--- src/rtl/qos_scheduler_pkg.sv ---
// Shared types for the QoS output scheduler: FSM states, arbitration modes
// and the mode decoder that folds unused encodings onto round-robin.
package qos_scheduler_pkg;

   typedef enum logic [1:0] {
      ST_IDLE  = 2'd0,
      ST_SCAN  = 2'd1,
      ST_SERVE = 2'd2
   } state_e;

   typedef enum logic [1:0] {
      MODO_RR    = 2'd0,
      MODO_WRR   = 2'd1,
      MODO_TABLA = 2'd2
   } modo_e;

   function automatic modo_e decode_mode(input int m);
      case (m)
         1:       decode_mode = MODO_WRR;
         2:       decode_mode = MODO_TABLA;
         default: decode_mode = MODO_RR;
      endcase
   endfunction

endpackage

--- src/rtl/qos_scheduler_rr_priority_picker.sv ---
// Rotating-priority search: returns the first asserted request at or after
// the start pointer, wrapping around N request bits.
module qos_scheduler_rr_priority_picker #(
   parameter int N = 4,
   localparam int IW = (N > 1) ? $clog2(N) : 1
) (
   input  logic [N-1:0]  req,
   input  logic [IW-1:0] start,
   output logic          hit,
   output logic [IW-1:0] idx
);

   int c;

   always_comb begin
      hit = 1'b0;
      idx = '0;
      c   = 0;
      for (int k = 0; k < N; k++) begin
         c = (int'(start) + k) % N;
         if (!hit && req[IW'(c)]) begin
            hit = 1'b1;
            idx = IW'(c);
         end
      end
   end

endmodule

--- src/rtl/qos_scheduler.sv ---
// QoS output scheduler: chooses the next VC FIFO to read (RR, WRR or table
// driven) and drives one-hot pops while the downstream consumer is ready.
module qos_scheduler
   import qos_scheduler_pkg::*;
#(
   parameter int QUEUE_QUANTITY    = 4,
   parameter int MAX_WEIGHT        = 64,
   parameter int TABLE_SIZE        = 8,
   parameter int TIPOS_ROUND_ROBIN = 3,
   localparam int VW = $clog2(QUEUE_QUANTITY),
   localparam int WW = $clog2(MAX_WEIGHT),
   localparam int TW = $clog2(TABLE_SIZE),
   localparam int MW = $clog2(TIPOS_ROUND_ROBIN)
) (
   input  logic                         clk,
   input  logic                         rst,
   input  logic                         enb,
   input  logic                         iniciar,
   input  logic [MW-1:0]                mem_seleccion_roundRobin,
   input  logic [QUEUE_QUANTITY*WW-1:0] mem_pesos,
   input  logic [TABLE_SIZE*WW-1:0]     mem_pesosArbitraje,
   input  logic [TABLE_SIZE*VW-1:0]     mem_selecciones,
   input  logic [QUEUE_QUANTITY-1:0]    fifo_empty,
   input  logic                         rd_en,
   output logic [QUEUE_QUANTITY-1:0]    pop,
   output logic [VW-1:0]                vc_sel,
   output logic                         grant_valid,
   output logic                         idle
);

   state_e                      state_q, state_d;
   logic [VW-1:0]               rr_ptr_q, rr_ptr_d;
   logic [TW-1:0]               tbl_ptr_q, tbl_ptr_d;
   logic [WW-1:0]               credit_q, credit_d;
   logic [TW:0]                 miss_q, miss_d;
   logic [VW-1:0]               vc_sel_q, vc_sel_d;
   logic [MW-1:0]               mode_q, mode_d;
   logic [QUEUE_QUANTITY*WW-1:0] pesos_q, pesos_d;
   logic [TABLE_SIZE*WW-1:0]    arb_q, arb_d;
   logic [TABLE_SIZE*VW-1:0]    sel_q, sel_d;

   logic                        is_wrr, is_tbl;
   logic [QUEUE_QUANTITY-1:0]   req;
   logic                        pick_hit;
   logic [VW-1:0]               pick_idx;
   logic [WW-1:0]               ent_w;
   logic [VW-1:0]               ent_vc;
   logic                        ent_ok;
   logic                        serve_empty;
   logic                        leave;
   logic [QUEUE_QUANTITY-1:0]   pop_c;

   // Out-of-range VC ids read as empty, which makes them ineligible.
   function automatic logic vc_empty(input logic [VW-1:0] vc,
                                     input logic [QUEUE_QUANTITY-1:0] fe);
      vc_empty = 1'b1;
      for (int i = 0; i < QUEUE_QUANTITY; i++)
         if (int'(vc) == i) vc_empty = fe[i];
   endfunction

   function automatic logic [WW-1:0] vc_weight(input logic [VW-1:0] vc,
                                               input logic [QUEUE_QUANTITY*WW-1:0] w);
      vc_weight = '0;
      for (int i = 0; i < QUEUE_QUANTITY; i++)
         if (int'(vc) == i) vc_weight = w[i*WW +: WW];
   endfunction

   function automatic logic [QUEUE_QUANTITY-1:0] onehot(input logic [VW-1:0] vc);
      onehot = '0;
      for (int i = 0; i < QUEUE_QUANTITY; i++)
         onehot[i] = (int'(vc) == i);
   endfunction

   assign is_wrr = (decode_mode(int'(mode_q)) == MODO_WRR);
   assign is_tbl = (decode_mode(int'(mode_q)) == MODO_TABLA);

   always_comb begin
      for (int i = 0; i < QUEUE_QUANTITY; i++)
         req[i] = !fifo_empty[i] && (!is_wrr || (pesos_q[i*WW +: WW] != '0));
   end

   qos_scheduler_rr_priority_picker #(
      .N (QUEUE_QUANTITY)
   ) u_picker (
      .req   (req),
      .start (rr_ptr_q),
      .hit   (pick_hit),
      .idx   (pick_idx)
   );

   assign ent_w  = arb_q[int'(tbl_ptr_q)*WW +: WW];
   assign ent_vc = sel_q[int'(tbl_ptr_q)*VW +: VW];
   assign ent_ok = (ent_w != '0) && !vc_empty(ent_vc, fifo_empty);

   always_comb begin
      state_d     = state_q;
      rr_ptr_d    = rr_ptr_q;
      tbl_ptr_d   = tbl_ptr_q;
      credit_d    = credit_q;
      miss_d      = miss_q;
      vc_sel_d    = vc_sel_q;
      mode_d      = mode_q;
      pesos_d     = pesos_q;
      arb_d       = arb_q;
      sel_d       = sel_q;
      pop_c       = '0;
      serve_empty = 1'b0;
      leave       = 1'b0;

      if (enb) begin
         if (iniciar) begin
            mode_d    = mem_seleccion_roundRobin;
            pesos_d   = mem_pesos;
            arb_d     = mem_pesosArbitraje;
            sel_d     = mem_selecciones;
            rr_ptr_d  = '0;
            tbl_ptr_d = '0;
            credit_d  = '0;
            miss_d    = '0;
            state_d   = ST_SCAN;
         end else begin
            case (state_q)
               ST_SCAN: begin
                  if (is_tbl) begin
                     if (ent_ok) begin
                        vc_sel_d = ent_vc;
                        credit_d = ent_w;
                        miss_d   = '0;
                        state_d  = ST_SERVE;
                     end else begin
                        tbl_ptr_d = (tbl_ptr_q == TW'(TABLE_SIZE-1)) ? '0 : tbl_ptr_q + TW'(1);
                        if (miss_q != (TW+1)'(TABLE_SIZE)) miss_d = miss_q + (TW+1)'(1);
                     end
                  end else if (pick_hit) begin
                     vc_sel_d = pick_idx;
                     credit_d = is_wrr ? vc_weight(pick_idx, pesos_q) : WW'(1);
                     state_d  = ST_SERVE;
                  end
               end
               ST_SERVE: begin
                  serve_empty = vc_empty(vc_sel_q, fifo_empty);
                  if (serve_empty) begin
                     leave    = 1'b1;
                     credit_d = '0;
                  end else if (rd_en) begin
                     pop_c = onehot(vc_sel_q);
                     if (credit_q != '0) credit_d = credit_q - WW'(1);
                     if (credit_q <= WW'(1)) leave = 1'b1;
                  end
                  if (leave) begin
                     state_d = ST_SCAN;
                     if (is_tbl)
                        tbl_ptr_d = (tbl_ptr_q == TW'(TABLE_SIZE-1)) ? '0 : tbl_ptr_q + TW'(1);
                     else
                        rr_ptr_d = (vc_sel_q == VW'(QUEUE_QUANTITY-1)) ? '0 : vc_sel_q + VW'(1);
                  end
               end
               default: ;
            endcase
         end
      end
   end

   always_ff @(posedge clk or negedge rst) begin
      if (!rst) begin
         state_q   <= ST_IDLE;
         rr_ptr_q  <= '0;
         tbl_ptr_q <= '0;
         credit_q  <= '0;
         miss_q    <= '0;
         vc_sel_q  <= '0;
         mode_q    <= '0;
         pesos_q   <= '0;
         arb_q     <= '0;
         sel_q     <= '0;
      end else begin
         state_q   <= state_d;
         rr_ptr_q  <= rr_ptr_d;
         tbl_ptr_q <= tbl_ptr_d;
         credit_q  <= credit_d;
         miss_q    <= miss_d;
         vc_sel_q  <= vc_sel_d;
         mode_q    <= mode_d;
         pesos_q   <= pesos_d;
         arb_q     <= arb_d;
         sel_q     <= sel_d;
      end
   end

   assign pop         = pop_c;
   assign vc_sel      = vc_sel_q;
   assign grant_valid = (state_q == ST_SERVE);
   // Table mode only reports idle once a full lap of the table found nothing.
   assign idle        = (state_q == ST_IDLE) ||
                        ((state_q == ST_SCAN) &&
                         (is_tbl ? (miss_q == (TW+1)'(TABLE_SIZE)) : !pick_hit));

endmodule
--- config.mk ---
export PLATFORM = asap7
export DESIGN_NAME = qos_scheduler
export DESIGN_NICKNAME = d
export VERILOG_FILES = /design/src/rtl/qos_scheduler_pkg.sv /design/src/rtl/qos_scheduler_rr_priority_picker.sv /design/src/rtl/qos_scheduler.sv
export SDC_FILE = /design/constraint.sdc
export NUM_CORES = 1
export LEC_CHECK = 0
export BUFFER_PORTS_ARGS = -buffer_cell BUFx4_ASAP7_75t_R
export CAP_MARGIN = 20
export CORE_ASPECT_RATIO = 0.9
export CORE_UTILIZATION = 60
export CORNER = TC
export DETAILED_ROUTE_END_ITERATION = 10
export PLACE_DENSITY_LB_ADDON = 0.12
export RECOVER_POWER = 25
export SYNTH_ARGS = -nofsm -noshare
export SYNTH_HDL_FRONTEND = slang
export SYNTH_SLANG_ARGS = --single-unit
--- constraint.sdc ---
# times in ps, capacitances in fF
create_clock -name clk -period 580 [get_ports clk]
set_input_delay 87 -clock clk [delete_from_list [all_inputs] [get_ports clk]]
set_output_delay 87 -clock clk [all_outputs]
set_load 10 [all_outputs]
After elaboration in Yosys (flattened, before gate mapping)

Index checks and enable logic that the tools add are counted.

$add $sub $neg: 7
$mul: 1
Order comparisons: 5
Equal/unequal tests: 29
Shifts and indexed selects: 2
Mux-type cells: 83
Bitwise gates (word level): 1
Reductions and logical operators: 48

Operators by type and width:

| kind                 | number |
|---|---|
| $mux W6              | 12 |
| $shiftx A48 B7 Y6    | 1 |
| $mux W4              | 10 |
| $reduce_bool A6 Y1   | 6 |
| $mux W2              | 17 |
| $mux W1              | 30 |
| $eq A2 B2 Y1 const B | 10 |
| $mux W3              | 6 |
| $lt A2 B4 Y1 const B | 4 |
| $shiftx A16 B5 Y2    | 1 |
| $eq A2 B1 Y1 const B | 6 |
| $ne A4 B4 Y1 const B | 3 |
| $pmux W6 S2          | 1 |
| $reduce_and A6 Y1    | 2 |
| $logic_not A1 Y1     | 10 |
| $reduce_and A5 Y1    | 2 |
| $reduce_bool A2 Y1   | 5 |
| $logic_and A1 B1 Y1  | 9 |
| $bmux W1 S2          | 4 |
| $logic_not A2 Y1     | 4 |
| $pmux W2 S2          | 2 |
| $reduce_and A4 Y1    | 2 |
| $le A6 B1 Y1 const B | 1 |
| $ne A3 B2 Y1 const B | 2 |
| 18 further kinds     | 26 |

Flip-flop bits (word level): 109
Input bits: 99
Output and inout port bits: 8
Word-level logic and storage cells: 186

Longest topological paths before layout

Gate-level depths: netlist of the first run.

Depth in word-level cells: 29
Depth in mapped cells: 11
Depth with buffers taken out: 9

By module

From an unflattened synthesis of the first run, not the netlist that was laid out.

Cells, all modules: 655
Area total of the unflattened synthesis: 92.641 um^2

Modules (own cells, without submodules):

| module                           | times used | cells an instance | area each (um^2) | seq. area each (um^2) |
|---|---|---|---|---|
| qos_scheduler                    | 1          | 640               | 91.256           | 41.320 |
| qos_scheduler_rr_priority_picker | 1          | 15                | 1.385            | 0.000 |

Worst setup path after synthesis of the first run

OpenSTA, ideal clock, no wires.

Path kind: register to output
Start: register vc_sel_q[1] (netlist: vc_sel[1])
End: output pop[0]
Arrival time: 332.6 ps
Data required time: 493.0 ps
Path slack: 160.4 ps
Cell stages (with the launch flop): 7
Path buffers: 0
Path through: DFFASRHQNx1 -> INVx1 -> OA211x2 -> OA21x2 -> AND2x2 -> AND3x1 -> AND3x1

Word-level cells in the longest chain between the ends: 12
Elaborated cells between the ends (all ways): 16
Those cells by class: eq/ne: 3; mux: 12; reduce/logical: 1

Ends and longest elaborated chain:

| what                   | RTL line                                 | source |
|---|---|---|
| start, declared        | qos_scheduler.sv:36                      | `logic [VW-1:0] vc_sel_q, vc_sel_d;` |
| start signal, assigned | qos_scheduler.sv:182                     | `vc_sel_q <= vc_sel_d;` |
| $logic_not A2 Y1       | qos_scheduler.sv:58, qos_scheduler.sv:71 |  |
| $mux W1 (4 in series)  | qos_scheduler.sv:58                      | `if (int'(vc) == i) vc_empty = fe[i];` |
| $mux W1                | qos_scheduler.sv:122                     | `case (state_q)` |
| $mux W1                | qos_scheduler.sv:111                     | `if (iniciar) begin` |
| $mux W1                | qos_scheduler.sv:110                     | `if (enb) begin` |
| $mux W4 *              | qos_scheduler.sv:142                     | `if (serve_empty) begin` |
| $mux W4 *              | qos_scheduler.sv:122                     |  |
| $mux W4 *              | qos_scheduler.sv:111                     |  |
| $mux W4 *              | qos_scheduler.sv:110                     |  |
| end, declared          | qos_scheduler.sv:25                      | `output logic [QUEUE_QUANTITY-1:0] pop,` |

Every way passes the cells marked *; elsewhere a longest branch is shown, timed or not. The select of a mux whose other input is x is not followed.

Worst setup path after layout of the first run

Start: register vc_sel_q[0] (netlist: vc_sel[0])
End: output pop[0]

Same word-level chain as after synthesis.

==> metrics, run 1 <==
RSZ-0062 raised after global routing false; Vias roughly 6,900; worst IR drop on VDD between 2000 and 3000 uV; final setup fails 0; grt ovf 0; worst-margin pin slew approximately 400 ps; vias in the first global route between 6,000 and 7,000; number of DRC markers in iteration 0 282; final hold vios 0; full die area 206 um2; post-placement setup slack 117 ps; Routability Congestion roughly 0.58; Mapped Area 91.3 um2; Via density 7.45; area of the core ~150 um2; Final WS setup 98.2 ps; Synth area leader DFFASRHQNx1; CTS tree built; Residual DRC 0; postcts setup bufs 0; CTS Buf Count 9; IO Pins around 110; clock edge transition at the registers on the reported setup and hold paths 35 ps; Yosys cell types roughly 40; maximum fanout along the worst path 10; Worst Skew around 7 ps; run status finished, violations left; Leak just over 70 nW; Worst R2R End credit_q[4]; beginning of the worst hold path mem_pesos[16]; Post-Syn Instances 645; Post-Layout Inst Area between 100 and 150 um2; Yosys top cell area share 0.453; Yosys reg bits approximately 110; FFs w/ async S/R, synth 1.00; later-pin clock latency in the skew report roughly 72 ps; Synth warnings 1; CP Data Arrival Time about 400 ps; Avg Cell Area, Syn approximately 0.14 um2; ranking of synthesized cells by area DFFASRHQNx1, AO21x1, NOR2x1, NAND2x1, AND3x1; Routed Antenna Nets 0; synth-to-layout area growth 19.7%; flop2flop setup slack roughly 110 ps; per-cell routed wire length 2.10 um; CP endpoint kind primary output; Cell Rows between 40 and 50; worst path required time slightly below 500 ps; Main synth FF type DFFASRHQNx1; Hold Slack ~37 ps; minimum clock period around 480 ps; Worst Setup Path Type register to primary output; layout cell share with drive strength beyond 1 0.260; final wirelength 1950 um; H-tree depth 3; reg2reg start tbl_ptr_q[0]; n_diodes 0; Fillers about 810; Worst Setup EP pop[0]; gr usage total 0.117; clk root buf BUFx4; Initial DRT Pass Iterations 4; DP Wirelength approximately 1500 um; max_slew headroom -0.252; Hold Crit Class input pin to register; nets around 940; Worst Setup SP vc_sel[0]; setup TNS 0 ps; clock sink total between 100 and 150; Die W about 15 um; die height about 14 um; cts hold-fix bufs 0; sequential fraction of the synthesis area 0.453; first-pass GRT wire length 3150 um; Max Cap Violations 0; Initial Utilization 0.607; worst-case clock buffer depth 2; crit path launch type register; worst r2r path cells 10; f_max 2080 MHz; fin crit share 0.831; post-CTS sizing 0; largest net degree at the start of global routing 86; P per Cell Area 7390 mW/mm2; # port buffers 106; failing checks slew limit; Post-DP Area around 110 um2; Slew Viols, Final 86
[report_power, final]
group          leakage, nW  switching (mW)  internal (mW)  total, mW
clock                 2.29          0.0848         0.0425      0.127
combinational         50.1           0.210          0.191      0.401
sequential            18.5          0.0469          0.232      0.279
[metrics by stage]
stage	util	instances	power [mW]
after floorplan	-	753	0.624
after CTS	0.726	931	0.803
after detailed placement	0.710	915	0.680
after global placement	0.710	915	0.673
final	0.726	931	0.807
after global routing	0.726	931	0.832
[worst min-delay path by stage]
stage          depth (start not counted)          end  slack [ps]
2_1_floorplan                          0     arb_q[0]          66
3_3_place_gp                           2     sel_q[3]          70
6_report                               2  pesos_q[16]          37
5_1_grt                                2  pesos_q[16]          33
3_5_place_dp                           2     sel_q[3]          70
4_1_cts                                2  pesos_q[17]          36
[synthesized netlist by cell type (all sizes together) (5+ instances only)]
cell type and n:
AO21 118, DFFASRHQN 109, NAND2 60, AND3 41
AND5 5, OR3 19, OA21 16, OAI21 7
OA211 24, BUF 36, AO221 6, AND4 9
NOR2 82, AOI21 11, AND2 28, INV 38
[registers in the layout, summed over array words and instances, names as in the netlist, 3 cells and up]
register	count
arb_q	48
pesos_q	24
sel_q	16
credit_q	6
miss_q	4
tbl_ptr_q	3
[layer usage]
metal,routed length [um],vias up,track usage,share of wire
M1,-,2519,-,-
M2,730,3774,0.299,0.37
M3,888,577,0.212,0.45
M4,273,67,0.0407,0.14
M5,61,0,0.0291,0.031
M6,0,0,0,0
M7,0,-,0,0
[area by class of cell]
class | instances | area [um2] | area share
clock buffers | 10 | 1.09 | 0.0100
clock inverters | 6 | 1.33 | 0.0121
inverters | 38 | 1.71 | 0.0156
multi-input cells | 461 | 45.2 | 0.413
flip-flops and latches | 109 | 41.3 | 0.378
well taps | 86 | 2.51 | 0.0230
tie cells | 109 | 4.77 | 0.0436
repair buffers | 112 | 11.4 | 0.104
[critical path: stages (launching register included)]
cell and delay, ps:
DFFASRHQNx1 96, NAND2x1 26, OA211x2 31, OA21x2 31
AND2x2 36, AND3x1 38, AND3x1 28, BUFx4 35
[logic make-up after synthesis]
group                  synth area share
AO/OA/AOI/OAI                     0.227
other                          0.000479
flip-flops                        0.453
AND/OR/NAND/NOR                   0.257
XOR/XNOR                         0.0105
buffers and inverters            0.0519
[placed cells by master, fill, tap and decap left out, types with 16 or more instances in the layout]
cell type | Yosys | routed
OA21x2 | 16 | 16
DFFASRHQNx1 | 109 | 109
AND2x2 | 28 | 28
TIEHIx1 | 1 | 109
OA211x2 | 24 | 24
INVx1 | 36 | 36
AND3x1 | 41 | 41
NAND2x1 | 59 | 59
NOR2x1 | 81 | 81
BUFx4 | 0 | 114
OR3x1 | 19 | 19
AO21x1 | 118 | 118
Note: power is estimated with default switching activity, not from simulation.
==> inputs of run 2 (changes only) <==
--- a/config.mk
+++ b/config.mk
@@ -8,7 +8,7 @@
 export BUFFER_PORTS_ARGS = -buffer_cell BUFx4_ASAP7_75t_R
 export CAP_MARGIN = 20
 export CORE_ASPECT_RATIO = 0.9
-export CORE_UTILIZATION = 60
+export CORE_UTILIZATION = 58
 export CORNER = TC
 export DETAILED_ROUTE_END_ITERATION = 10
 export PLACE_DENSITY_LB_ADDON = 0.12
==> constraint.sdc (replaced) <==
# times in ps, capacitances in fF
create_clock -name clk -period 480 [get_ports clk]
set_input_delay 72 -clock clk [delete_from_list [all_inputs] [get_ports clk]]
set_output_delay 72 -clock clk [all_outputs]
set_load 10 [all_outputs]
==> run 2 against run 1 <==
The flow finishes with violations (capacitance limit, slew limit). Sequential power rose by 22%. Non-clock buffer count rose by 4. Register-to-register slack got worse by 87 ps. Highest routed layer unchanged.
==> metrics, run 2 (same netlist as run 1, synthesis figures left out) <==
Vias 6,889; H-tree depth 3; IO Pins ~110; grt ovf 0; post-layout util 0.718; gr usage total 0.116; Top Registers arb_q x48, pesos_q x24, sel_q x16; Levels on crit path 9; maximum fanout along the worst path 15; crit path launch type register; clock edge transition at the registers on the reported setup and hold paths approximately 36 ps; Final WS setup around 18 ps; Worst Setup EP credit_q[4]; worst-margin pin slew 562 ps; Worst Skew 6.11 ps; Leak 71.9 nW; setup TNS 0 ps; Worst R2R End credit_q[4]; Max Cap Violations 1; Slew Viols, Final 110; register name with the most flops arb_q; vias in the first global route 6,348; Tot Pwr just under 1 mW; wl on M2 755 um; M4 routed WL approximately 280 um; Slowest cell on crit path DFFASRHQNx1; WP buf/inv 1; final wirelength 2000 um; Initial DRT Pass Iterations 4; Residual DRC 0; Initial Utilization 0.597; Routed Antenna Nets 0; final setup fails 0; f_max 2170 MHz; post-placement setup slack around 31 ps; CTS Buf Count 9; Largest register FFs 48; Post-Layout Inst Area 110 um2; synth-to-layout area growth 20.4%; non-filler cells, final 935; # port buffers 106; later-pin clock latency in the skew report ~70 ps; per-cell routed wire length between 2 and 2.5 um; P per Cell Area a little under 9000 mW/mm2; Hold Slack 21.6 ps; failing checks capacitance limit, slew limit; Worst path top cell family by delay compound AO/OA/AOI/OAI gates; reg2reg start tbl_ptr_q[1]; DP Cell Count between 900 and 1,000; largest net degree at the start of global routing between 100 and 150; Cell Rows 43; number of DRC markers in iteration 0 ~230; n_diodes 0; area of the core 153 um2; run status finished, violations left; Post-DP Area 107 um2; full die area approximately 210 um2; CTS tree built; worst-case clock buffer depth 2; Die W around 15 um; Fillers about 840; M3 WL 903 um; nets around 940; Routability Congestion 0.580; Max stage delay on crit path between 90 and 100 ps; critical-path cell list INVx3, OA211x2, OR3x1, NAND2x1, AO221x1, AO211x2, AO221x1, AO21x1, AO32x1; Via density 7.37; worst r2r path cells 9; die height around 14 um; clock sink total between 100 and 150; minimum clock period 462 ps; Hold Crit Class input pin to register; first-pass GRT wire length between 3000 and 4000 um; layout cell share with drive strength beyond 1 0.264; worst path required time 533 ps; RSZ-0062 raised after global routing false; most common cell after layout, fill and taps aside AO21x1; final hold vios 0; fin crit share 0.962; clk root buf BUFx4; most frequent cell on the critical path AO221x1; Worst Setup Path Type register to register; max_slew headroom -0.757; DP Wirelength around 1500 um; CP Data Arrival Time ~510 ps; CP endpoint kind register; flop2flop setup slack 18 ps; commonest non-fill, non-tap cells in the layout AO21x1, BUFx4, DFFASRHQNx1, TIEHIx1, NOR2x1; Worst Setup SP tbl_ptr_q[1]; worst IR drop on VDD approximately 3400 uV
-- run 2: timing repair --
action | CTS | global route
hold endpoints to repair | 0 | 0
gates resized for setup | 0 | 0
setup buffers | 0 | 1
setup endpoints to repair | 0 | 4
hold buffers | 0 | 0
-- run 2: report_power, final --
group          total (mW)  internal (mW)  switching, mW  leakage [nW]
combinational       0.489          0.237          0.252          51.1
clock               0.154         0.0516          0.102          2.31
sequential          0.339          0.281         0.0581          18.5
total               0.981          0.569          0.412          71.9
-- run 2: worst min path at each step --
stage,startpoint,endpoint,slack (ps),depth (start not counted)
2_1_floorplan,rst,arb_q[0],51,0
3_3_place_gp,sel_q[3],sel_q[3],70,2
3_5_place_dp,sel_q[3],sel_q[3],69,2
4_1_cts,mem_pesos[13],pesos_q[13],20,2
5_1_grt,mem_pesos[15],pesos_q[15],15,2
6_report,mem_pesos[16],pesos_q[16],22,2
-- run 2: metal layers --
| metal | vias to the layer above | GRT usage | share of wire |
|---|---|---|---|
| M4 | 61 | 0.0366 | 0.14 |
| M6 | 0 | 0 | 0 |
| M5 | 0 | 0.0310 | 0.034 |
| M3 | 596 | 0.208 | 0.45 |
| M2 | 3705 | 0.303 | 0.38 |
| M1 | 2527 | - | - |
| M7 | - | 0 | 0 |
-- run 2: final cells by class --
type,count,area [um2],area share
clock inverter,6,1.36,0.0123
tap,86,2.51,0.0228
timing repair buffer,116,12.0,0.109
multi-input combinational,461,45.2,0.411
sequential,109,41.3,0.376
inverter,38,1.71,0.0155
clock buffer,10,1.09,0.00995
tie,109,4.77,0.0434
